`src/rtl/adder_arb_pkg.sv`:
```
// Shared types and helpers for the round-robin arbitrated adder.
// Consumers use rsp_t to carry a result together with its requester id.
package adder_arb_pkg;

    localparam int DEF_NUM_REQ   = 4;
    localparam int DEF_A_WIDTH   = 16;
    localparam int DEF_B_WIDTH   = 16;
    localparam int DEF_OUT_WIDTH = ((DEF_A_WIDTH > DEF_B_WIDTH) ? DEF_A_WIDTH : DEF_B_WIDTH) + 1;

    // $clog2(1) is 0, which would give a zero-width index bus.
    function automatic int clog2_min1(input int n);
        return (n <= 2) ? 1 : $clog2(n);
    endfunction

    localparam int DEF_ID_WIDTH = clog2_min1(DEF_NUM_REQ);

    typedef enum logic {
        RSP_EMPTY = 1'b0,
        RSP_FULL  = 1'b1
    } rsp_state_t;

    typedef struct packed {
        logic signed [DEF_OUT_WIDTH-1:0] data;
        logic        [DEF_ID_WIDTH-1:0]  id;
    } rsp_t;

endpackage

```
`src/rtl/adder.sv`:
```
// Combinational signed adder with arithmetic right-shift scaling.
// Result = low OUT_WIDTH bits of floor((a + b) / 2**OUT_SCALE).
module adder #(
    parameter int A_WIDTH   = 16,
    parameter int B_WIDTH   = 16,
    parameter int OUT_WIDTH = ((A_WIDTH > B_WIDTH) ? A_WIDTH : B_WIDTH) + 1,
    parameter int OUT_SCALE = 0
) (
    input  logic signed [A_WIDTH-1:0]   a,
    input  logic signed [B_WIDTH-1:0]   b,
    output logic signed [OUT_WIDTH-1:0] sum
);

    // Only bits [OUT_SCALE +: OUT_WIDTH] of the exact sum survive, and the low
    // bits of a two's-complement sum depend only on the low operand bits, so
    // adding at this width matches the full-width sum-then-shift exactly.
    localparam int EXT_W = OUT_WIDTH + OUT_SCALE;

    logic signed [EXT_W-1:0] a_ext;
    logic signed [EXT_W-1:0] b_ext;
    logic signed [EXT_W-1:0] sum_ext;

    assign a_ext   = EXT_W'(a);
    assign b_ext   = EXT_W'(b);
    assign sum_ext = a_ext + b_ext;

    // Dropping the low bits of a two's-complement value floors toward -inf.
    assign sum = sum_ext[EXT_W-1:OUT_SCALE];

endmodule

```
`src/rtl/rr_arbiter.sv`:
```
// Round-robin priority scan: first asserted request at or after ptr wins.
// grant is one-hot and gated by en; idx and any are reported regardless of en.
module rr_arbiter
    import adder_arb_pkg::*;
#(
    parameter int NUM_REQ   = 4,
    parameter int IDX_WIDTH = clog2_min1(NUM_REQ)
) (
    input  logic [NUM_REQ-1:0]   req,
    input  logic [IDX_WIDTH-1:0] ptr,
    input  logic                 en,
    output logic [NUM_REQ-1:0]   grant,
    output logic [IDX_WIDTH-1:0] idx,
    output logic                 any
);

    logic                 found;
    logic [IDX_WIDTH-1:0] cand;

    // NOTE: every variable assigned in always_comb gets a default first, so no
    // path leaves it unassigned and no latch is inferred.
    always_comb begin
        found = 1'b0;
        idx   = '0;
        cand  = '0;
        for (int k = 0; k < NUM_REQ; k++) begin
            cand = IDX_WIDTH'((int'(ptr) + k) % NUM_REQ);
            if (!found && req[cand]) begin
                found = 1'b1;
                idx   = cand;
            end
        end
    end

    always_comb begin
        grant = '0;
        if (en && found) begin
            grant[idx] = 1'b1;
        end
    end

    assign any = found;

endmodule

```
`src/rtl/adder_rr_arbiter.sv`:
```
// Shares one adder between NUM_REQ valid/ready requesters via round-robin
// arbitration; results leave through a single registered, id-tagged channel.
module adder_rr_arbiter
    import adder_arb_pkg::*;
#(
    parameter int NUM_REQ   = 4,
    parameter int A_WIDTH   = 16,
    parameter int B_WIDTH   = 16,
    parameter int OUT_WIDTH = ((A_WIDTH > B_WIDTH) ? A_WIDTH : B_WIDTH) + 1,
    parameter int OUT_SCALE = 0,
    parameter int ID_WIDTH  = clog2_min1(NUM_REQ)
) (
    input  logic                         clk,
    input  logic                         rst,
    input  logic [NUM_REQ-1:0]           req_valid,
    output logic [NUM_REQ-1:0]           req_ready,
    input  logic [NUM_REQ*A_WIDTH-1:0]   req_a,
    input  logic [NUM_REQ*B_WIDTH-1:0]   req_b,
    output logic                         rsp_valid,
    input  logic                         rsp_ready,
    output logic signed [OUT_WIDTH-1:0]  rsp_data,
    output logic [ID_WIDTH-1:0]          rsp_id
);

    rsp_state_t                  state;
    logic [ID_WIDTH-1:0]         ptr;
    logic [ID_WIDTH-1:0]         ptr_next;
    logic [ID_WIDTH-1:0]         grant_idx;
    logic                        grant_any;
    logic                        slot_free;
    logic                        accept;
    logic signed [A_WIDTH-1:0]   a_arr [NUM_REQ];
    logic signed [B_WIDTH-1:0]   b_arr [NUM_REQ];
    logic signed [A_WIDTH-1:0]   a_sel;
    logic signed [B_WIDTH-1:0]   b_sel;
    logic signed [OUT_WIDTH-1:0] sum;

    assign rsp_valid = (state == RSP_FULL);

    // The output slot can take a new result when empty or being drained this
    // cycle; reset blocks every handshake.
    assign slot_free = !rst && (!rsp_valid || rsp_ready);
    assign accept    = slot_free && grant_any;

    rr_arbiter #(
        .NUM_REQ   (NUM_REQ),
        .IDX_WIDTH (ID_WIDTH)
    ) u_arb (
        .req   (req_valid),
        .ptr   (ptr),
        .en    (slot_free),
        .grant (req_ready),
        .idx   (grant_idx),
        .any   (grant_any)
    );

    always_comb begin
        for (int i = 0; i < NUM_REQ; i++) begin
            a_arr[i] = req_a[i*A_WIDTH +: A_WIDTH];
            b_arr[i] = req_b[i*B_WIDTH +: B_WIDTH];
        end
    end

    assign a_sel = a_arr[grant_idx];
    assign b_sel = b_arr[grant_idx];

    adder #(
        .A_WIDTH   (A_WIDTH),
        .B_WIDTH   (B_WIDTH),
        .OUT_WIDTH (OUT_WIDTH),
        .OUT_SCALE (OUT_SCALE)
    ) u_adder (
        .a   (a_sel),
        .b   (b_sel),
        .sum (sum)
    );

    assign ptr_next = (grant_idx == ID_WIDTH'(NUM_REQ - 1)) ? '0 : grant_idx + 1'b1;

    // NOTE: sequential state uses non-blocking assignments so every register
    // samples the pre-edge values, independent of statement order.
    always_ff @(posedge clk) begin
        if (rst) begin
            state    <= RSP_EMPTY;
            rsp_data <= '0;
            rsp_id   <= '0;
            ptr      <= '0;
        end else if (accept) begin
            state    <= RSP_FULL;
            rsp_data <= sum;
            rsp_id   <= grant_idx;
            ptr      <= ptr_next;
        end else if (rsp_ready) begin
            state    <= RSP_EMPTY;
        end
    end

endmodule

```
`config.mk`:
```
export PLATFORM = ihp-sg13g2
export DESIGN_NAME = adder_rr_arbiter
export DESIGN_NICKNAME = d
export VERILOG_FILES = /design/src/rtl/adder_arb_pkg.sv /design/src/rtl/adder.sv /design/src/rtl/rr_arbiter.sv /design/src/rtl/adder_rr_arbiter.sv
export SDC_FILE = /design/constraint.sdc
export NUM_CORES = 1
export LEC_CHECK = 0
export ABC_AREA = 0
export CAP_MARGIN = 15
export CORE_MARGIN = 24
export CORE_UTILIZATION = 63
export CTS_BUF_LIST = sg13g2_buf_2
export DETAILED_ROUTE_END_ITERATION = 8
export DONT_BUFFER_PORTS = 1
export PLACE_DENSITY = 0.81
export SETUP_SLACK_MARGIN = 0.4
export SYNTH_ARGS = -nofsm -noshare
export SYNTH_HDL_FRONTEND = slang
export SYNTH_HIERARCHICAL = 1
export SYNTH_SLANG_ARGS = --single-unit
```
`constraint.sdc`:
```
create_clock -name clk -period 6.7 [get_ports clk]
set_input_delay 0.335 -clock clk [delete_from_list [all_inputs] [get_ports clk]]
set_output_delay 0.335 -clock clk [all_outputs]
set_load 0.005 [all_outputs]
```
==> flow_summary.json, run 1 <==
{
  "cts_made_buffers": 5,
  "layout-drive-gt1-share_pct": 1.80,
  "clock_path_buffers": 2,
  "grt_max_degree": 26,
  "via_per_inst": 7.03,
  "setup_tns_ps": 0,
  "die_h_um": 139,
  "timing.fmax_ghz": 0.283,
  "arrival_ps": 3620,
  "dr_wl_metal4_um": 264,
  "grt_pass1_vias": 2392,
  "grt_pass1_wl_mm": 17.5,
  "yosys_warnings": 5,
  "clockRootBuffer": "buf_2",
  "coreArea_sq_um": 7890,
  "power_mw": 0.820,
  "yosys-top-cells-area": "mux4_1 (23%), dfrbpq_1 (21%), mux2_1 (7.3%)",
  "core.rowCount": 23,
  "wl_per_cell_um": 36.3,
  "start_util_pct": 66.4,
  "p_per_area_nw_per_um2": 158,
  "synthesis.area_sq_um": 5240,
  "tritoncts": "done",
  "yosysUniqueCellTypes": 33,
  "postCtsHoldBufs": 0,
  "yosysMostFrequentCell": "mux4_1",
  "fin_crit_ps": 3540,
  "diodes": 0,
  "cp-end-kind": "flip-flop",
  "synth_common_cells": "mux4_1 (32), nor2b_1 (27), dfrbpq_1 (22)",
  "wl_mm": 12.1,
  "cts_setup_buffers": 0,
  "dr_wl_metal3_mm": 6.55,
  "cap_violations": 0,
  "fin_worst_skew_ps": 0.716,
  "io_pins": 159,
  "drt-pass1-iter-count": 4,
  "wl_metal2_mm": 5.27,
  "place.gp.congestion": 0.677,
  "cts_resized": 0,
  "crit_required_ps": 6780,
  "drv_fanout": 0,
  "ant_nets": 0,
  "p_sw_mw": 0.293,
  "htree_levels": 2,
  "drc": 0,
  "tap_cells": 0,
  "ys.flop_type": "dfrbpq_1",
  "clk_pin_slew_worst_paths_ps": 60,
  "drtIter0Drc": 139,
  "overflow": 0,
  "fp.dieW_um": 139,
  "avgSynthCellArea_sq_um": 17.1,
  "peakVddDrop_mv": 0.947,
  "pwr-share-clk_pct": 5.2,
  "die_area_sq_um": 19400,
  "layout.nets": 468,
  "pwr-share-comb_pct": 62.5,
  "outcome": "completed",
  "antenna_found_initial": 0,
  "vias": 2342,
  "synth_top_area_share_pct": 23.3,
  "clock-sinks": 22,
  "seqPwrFrac_pct": 32.3,
  "p_int_mw": 0.527,
  "areaGrowthSynthToFinish_pct": -1.07,
  "yosysSeqAreaShare_pct": 20.6,
  "p_leak_nw": 197,
  "tightest_slew_ps": 463,
  "syn_inst": 307,
  "grt_usage_pct": 8.24,
  "dpl.hpwl_mm": 10.7,
  "yosysTopAreaCell": "mux4_1",
  "hold_viol_final": 0,
  "startpoint_type": "flip-flop",
  "path_max_fanout": 8,
  "path_class": "flip-flop to flip-flop",
  "drv_slew": 0,
  "setup_violations": 0,
  "hp-class": "input port to flip-flop",
  "fin_crit_sh_pct": 52.8,
  "insertion_delay_ps": 190,
  "swShare_pct": 35.8,
  "relSlewSlack_pct": 81.5,
  "grt_setup_unrepaired": "false",
  "ys_ff_latch": 22,
  "io_buffers": 0,
  "fill_cells": 384
}
-- state kept, by name, summed over array words and instances (netlist names) --
name and cells:
rsp_valid 1, rsp_id 2, rsp_data 17, ptr 2
-- kinds of logic (layout without fill, tap and decap cells) --
kind of cell	Yosys count	in the layout	synth area share, %
and+or+nand+nor	112	112	20.1
other	1	22	0.139
AOI/OAI and AO/OA	57	57	11.5
DFF	22	22	20.6
buffers and inverters	32	37	8.83
xor gates and xnor gates	30	30	8.31
muxes	53	53	30.6
-- power groups by stage --
stage / Clock (mW) / Combinational [mW] / Sequential, mW
after floorplan: 0 / 0.473 / 0.258
after global routing: 0.0497 / 0.564 / 0.271
after detailed placement: 0 / 0.510 / 0.272
final: 0.0424 / 0.513 / 0.265
after CTS: 0.0443 / 0.511 / 0.269
after global placement: 0 / 0.496 / 0.272
-- routing by layer --
layer	part of all wire (%)	vias to the layer above	track usage, %
Metal3	54	45	15.4
Metal4	2.2	0	0
Metal2	44	1064	17.7
Metal1	-	1233	-
Metal5	0	-	0
-- critical path: stages, from the launching register on --
cell,delay (ps)
dfrbpq_1,220
nand2b_1,100
nand3b_1,110
a22oi_1,320
buf_1,380
buf_1,370
mux4_1,400
o21ai_1,150
a21oi_1,110
and3_1,100
a221oi_1,290
a22oi_1,270
buf_1,180
nor4_1,160
nor4_1,90
and3_1,90
mux2_1,100
-- per-stage QoR --
stage	setup slack [ps]	instances	util [%]	hold WS, ps	cell area [sq um]
after floorplan	4140	328	-	314	5390
after CTS	3180	333	65.7	192	5180
after detailed placement	3090	326	65.0	348	5130
after global routing	2880	333	65.7	182	5180
after global placement	3220	326	65.0	344	5130
final	3160	333	65.7	194	5180
-- area by class of cell --
cell class	count	area (sq um)	share of cell area (%)
clock buffer	5	45.4	0.875
clock inverter	2	10.9	0.210
inverter	11	59.9	1.16
multi-input combinational	252	3690	71.2
sequential	22	1080	20.8
tie	22	160	3.08
timing repair buffer	19	138	2.66
-- path summary, 6_finish.rpt --
check / startpoint / endpoint / slack [ps] / cells past startpoint
max: ptr[0] / rsp_data[13] / 3160 / 16
min: rst / rsp_valid / 190 / 1
max reg2reg: ptr[0] / rsp_data[13] / 3160 / 16
min reg2reg: rsp_valid / rsp_valid / 360 / 2
-- cell usage in the layout (no fill, tap or decap), drive strengths merged, types with 9 or more instances in the layout --
cell type  netlist  final
tiehi            1     22
nor2b           27     27
nor2            16     16
mux2            21     21
xor2            13     13
nor4             9      9
o21ai           19     19
mux4            32     32
xnor2           17     17
nand3           12     12
nand2            9      9
a21oi           16     16
dfrbpq          22     22
buf             21     24
inv             11     13
Note: power is estimated with default switching activity, not from simulation.
==> run 2, diff against run 1 <==
- ABC_AREA: 0 -> 1
- CORE_UTILIZATION: 63 -> 61
- PLACE_DENSITY: 0.81 -> 0.82
- clock period: 6.7 -> 3.2 ns (I/O delays scaled with it)
==> flow_summary.json, run 2 <==
{
  "via_per_inst": 6.10,
  "vias": 3261,
  "dpl.hpwl_mm": 12.2,
  "clk_pin_slew_worst_paths_ps": 60,
  "io_buffers": 0,
  "yosysTopAreaCell": "nand2_1",
  "tightest_slew_ps": 206,
  "regMostFlops": "rsp_data",
  "die_h_um": 141,
  "insertion_delay_ps": 200,
  "arrival_ps": 2830,
  "cts_made_buffers": 5,
  "antenna_found_initial": 0,
  "core.rowCount": 23,
  "clock-sinks": 22,
  "path_class": "flip-flop to flip-flop",
  "areaGrowthSynthToFinish_pct": 6.53,
  "mostFrequentLayoutCell": "nand2_1",
  "hold_viol_final": 0,
  "startpoint_type": "flip-flop",
  "setup_tns_ps": 0,
  "drt-pass1-iter-count": 4,
  "die_area_sq_um": 19900,
  "timing.fmax_ghz": 0.364,
  "hp-class": "input port to flip-flop",
  "tap_cells": 0,
  "start_util_pct": 65.5,
  "relSlewSlack_pct": 91.8,
  "yosysMostFrequentCell": "nand2_1",
  "overflow": 0,
  "coreArea_sq_um": 8050,
  "setup_violations": 0,
  "top_layer": "Metal4",
  "place.gp.congestion": 0.616,
  "layout-drive-gt1-share_pct": 17.0,
  "layout_common_cells": "nand2_1 (146), a21oi_1 (70), nand2_2 (44), buf_1 (43), a22oi_1 (31)",
  "grt_pass1_wl_mm": 20.2,
  "critPathSlowestCell": "dfrbpq_2",
  "io_pins": 159,
  "synthesis.area_sq_um": 5280,
  "yosysUniqueCellTypes": 29,
  "largest_reg_flops": 17,
  "path_max_fanout": 8,
  "wl_per_cell_um": 26.6,
  "avgSynthCellArea_sq_um": 11.2,
  "cpMostUsedCell": "nand2_2",
  "grt_pass1_vias": 3118,
  "ys.flop_type": "dfrbpq_1",
  "clock_path_buffers": 2,
  "grt_setup_unrepaired": "true",
  "fin_crit_sh_pct": 85.8,
  "tritoncts": "done",
  "drv_fanout": 0,
  "fp.dieW_um": 141,
  "diodes": 0,
  "cp-end-kind": "flip-flop",
  "drc": 0,
  "synth_common_cells": "nand2_1 (163), a21oi_1 (72), a22oi_1 (31)",
  "drtIter0Drc": 273,
  "syn_inst": 473,
  "yosys_warnings": 5,
  "dr_wl_metal3_mm": 7.11,
  "htree_levels": 2,
  "wl_metal2_mm": 6.44,
  "grt_max_degree": 9,
  "cap_violations": 0,
  "ys_ff_latch": 22,
  "dr_wl_metal4_um": 684,
  "grt_usage_pct": 9.18,
  "layout.nets": 670,
  "yosysSeqAreaShare_pct": 20.4,
  "fin_worst_skew_ps": 6.47,
  "ant_nets": 0,
  "outcome": "completed",
  "top_regs": "rsp_data: 17 flops, ptr: 2 flops, rsp_id: 2 flops",
  "crit_required_ps": 3280,
  "synth_top_area_share_pct": 22.4,
  "drv_slew": 0,
  "wl_mm": 14.2,
  "yosys-top-cells-area": "nand2_1 (22%), dfrbpq_1 (20%), a21oi_1 (12%)",
  "fin_crit_ps": 2740,
  "clockRootBuffer": "buf_2",
  "max_stage_delay_ps": 230,
  "fill_cells": 452
}
==> run 2: final cells by class <==
type	count	area, sq um	area share, %
multi-input cells	392	3540	63.0
flip-flops and latches	22	1080	19.2
repair buffers	63	579	10.3
inverters	29	201	3.58
tie cells	22	160	2.84
clock buffers	5	45.4	0.807
clock inverters	2	10.9	0.194
==> run 2: path summary, 6_finish.rpt <==
kind | startpoint | endpoint | slack [ps] | cells past startpoint
worst max-delay path | ptr[0] | rsp_data[16] | 460 | 33
worst min register to register | rsp_data[8] | rsp_data[8] | 320 | 2
worst max register to register | ptr[0] | rsp_data[16] | 460 | 33
worst min-delay path | rsp_ready | rsp_valid | 120 | 3
==> run 2: stage by stage <==
stage	worst slack [ps]	hold WS [ps]	utilization [%]	instance area [sq um]	std cells
after floorplan	662	213	-	5430	494
after detailed placement	134	221	64.3	5180	503
final	456	117	69.8	5620	535
after global routing	257	101	69.8	5620	535
after CTS	426	8.68	65.8	5300	514
after global placement	273	217	64.3	5180	503
==> run 2: cell families after synthesis <==
| group | Yosys count | synth area share [%] |
|---|---|---|
| AND/OR/NAND/NOR | 266 | 41.0 |
| AO/OA/AOI/OAI | 107 | 19.4 |
| buffers and inverters | 58 | 13.8 |
| flip-flops | 22 | 20.4 |
| XOR/XNOR | 19 | 5.23 |
| other | 1 | 0.138 |
==> run 2: repair_timing <==
item                                    in CTS  in global routing
endpoints found under the setup margin       8                  9
setup buffers                                4                 20
pin swaps                                    2                 21
hold endpoints to repair                     0                  2
hold buffers                                 0                  1
gates resized for setup                      9                 40
==> run 2: metal layers <==
layer | vias to the layer above | GRT usage (%)
Metal1 | 1666 | -
Metal2 | 1476 | 20.4
Metal3 | 119 | 16.4
Metal4 | 0 | 0.327
Metal5 | - | 0
==> run 2: critical path: cells and delay by family (launching register included) <==
| kind | cells | cell delay (ps) |
|---|---|---|
| compound gates | 3 | 340 |
| buf+inv | 3 | 300 |
| flops | 1 | 230 |
| simple gates | 27 | 1760 |
Power of run 2 is not shown: default switching activity piles up to over one toggle a cycle in this logic, so the estimate is an artifact.
==> run 3, diff against run 2 <==
- GPL_ROUTABILITY_DRIVEN: not set -> 1
- MAX_ROUTING_LAYER: not set -> Metal4
==> flow_summary.json, run 3 (synthesis gave the netlist of run 2 again) <==
{
  "grt_setup_unrepaired": "true",
  "holdPathStages": 3,
  "layout.cells.non_filler": 535,
  "fin_worst_skew_ps": 6.24,
  "holdPathEnd": "rsp_valid",
  "io_pins": 159,
  "start_util_pct": 65.5,
  "layout_common_cells": "nand2_1 (146), a21oi_1 (70), nand2_2 (44), buf_1 (43), a22oi_1 (31)",
  "cp-startpoint": "ptr[0]",
  "drv_slew": 0,
  "setup_tns_ps": 0,
  "fin_util_pct": 69.8,
  "largest_reg_flops": 17,
  "clock_path_buffers": 2,
  "areaGrowthSynthToFinish_pct": 6.53,
  "drt-pass1-iter-count": 5,
  "startpoint_type": "flip-flop",
  "fin_crit_ps": 2740,
  "regMostFlops": "rsp_data",
  "arrival_ps": 2820,
  "hold_viol_final": 0,
  "timing.fmax_ghz": 0.365,
  "core.rowCount": 23,
  "wl_mm": 14.2,
  "dpl.hpwl_mm": 12.2,
  "wl_per_cell_um": 26.5,
  "outcome": "completed",
  "drv_fanout": 0,
  "cp-end-kind": "flip-flop",
  "max_stage_delay_ps": 240,
  "cpMostUsedCell": "nand2_2",
  "r2r-end": "rsp_data[16]",
  "reg2reg_depth": 33,
  "grt_usage_pct": 12.7,
  "r2r-start": "ptr[0]",
  "cts_made_buffers": 5,
  "r2r_setup_slack_ps": 460,
  "grt_max_degree": 9,
  "fin_crit_sh_pct": 85.6,
  "setup_violations": 0,
  "tap_cells": 0,
  "top_regs": "rsp_data: 17 flops, ptr: 2 flops, rsp_id: 2 flops",
  "via_per_inst": 6.13,
  "fp.dieW_um": 141,
  "clock-sinks": 22,
  "die_h_um": 141,
  "die_area_sq_um": 19900,
  "critPathSlowestCell": "dfrbpq_2",
  "worst_hold_slack_ps": 122,
  "htree_levels": 2,
  "coreArea_sq_um": 8050,
  "clk_pin_slew_worst_paths_ps": 60,
  "hp-class": "input port to flip-flop",
  "path_class": "flip-flop to flip-flop",
  "drtIter0Drc": 296,
  "ant_nets": 0,
  "overflow": 0,
  "diodes": 0,
  "crit_required_ps": 3280,
  "relSlewSlack_pct": 91.7,
  "cap_violations": 0,
  "antenna_found_initial": 0,
  "tritoncts": "done",
  "drc": 0,
  "path_max_fanout": 8,
  "clockRootBuffer": "buf_2",
  "insertion_delay_ps": 200,
  "place.gp.congestion": 0.774,
  "layout-drive-gt1-share_pct": 17.0,
  "io_buffers": 0,
  "vias": 3281,
  "tightest_slew_ps": 209,
  "hold_start": "rsp_ready",
  "dp.cells": 503,
  "mostFrequentLayoutCell": "nand2_1",
  "grt_pass1_vias": 3142,
  "grt_pass1_wl_mm": 20.2,
  "layout.nets": 670
}
-- run 3: cell counts in the layout (fill, tap and decap cells not counted) --
Identical to the previous run, type by type.
-- run 3: final cells by class --
type / instances / area [sq um]
clock buffer: 5 / 45.4
clock inverter: 2 / 10.9
fill: 451 / 2430
inverter: 29 / 201
multi-input combinational: 392 / 3540
sequential: 22 / 1080
tie: 22 / 160
timing repair buffer: 63 / 579
-- run 3: how the worst max path moves through the flow --
stage and to:
2_1_floorplan rsp_data[16], 3_3_place_gp rsp_data[15], 3_5_place_dp rsp_data[16], 4_1_cts rsp_data[16], 5_1_grt rsp_data[15], 6_report rsp_data[16]
-- run 3: critical path, delay by kind of cell, from the launching register on --
| family | cells | cell delay [ps] |
|---|---|---|
| AND/OR/NAND/NOR | 27 | 1770 |
| AO/OA/AOI/OAI | 3 | 340 |
| flip-flops | 1 | 240 |
| buffers and inverters | 3 | 300 |
-- run 3: repair_timing --
action,in CTS,in global routing
hold endpoints to repair,0,2
setup endpoints to repair,8,9
gates resized for setup,9,40
hold buffers,0,1
pin swaps,2,21
setup buffers,4,20
-- run 3: layer usage --
| metal | up-vias | share of wire (%) | wire, um | track usage [%] |
|---|---|---|---|---|
| Metal2 | 1451 | 44 | 6290 | 20.5 |
| Metal5 | - | 0 | 0 | - |
| Metal1 | 1665 | - | - | - |
| Metal3 | 165 | 50 | 7060 | 16.5 |
| Metal4 | 0 | 5.9 | 840 | 0.164 |
-- run 3: metrics by stage --
step | setup WS, ps | instance area [sq um]
final | 460 | 5620
after detailed placement | 134 | 5180
after global routing | 257 | 5620
after global placement | 273 | 5180
after CTS | 426 | 5300
after floorplan | 662 | 5430
Power of run 3 is left out for the same reason.
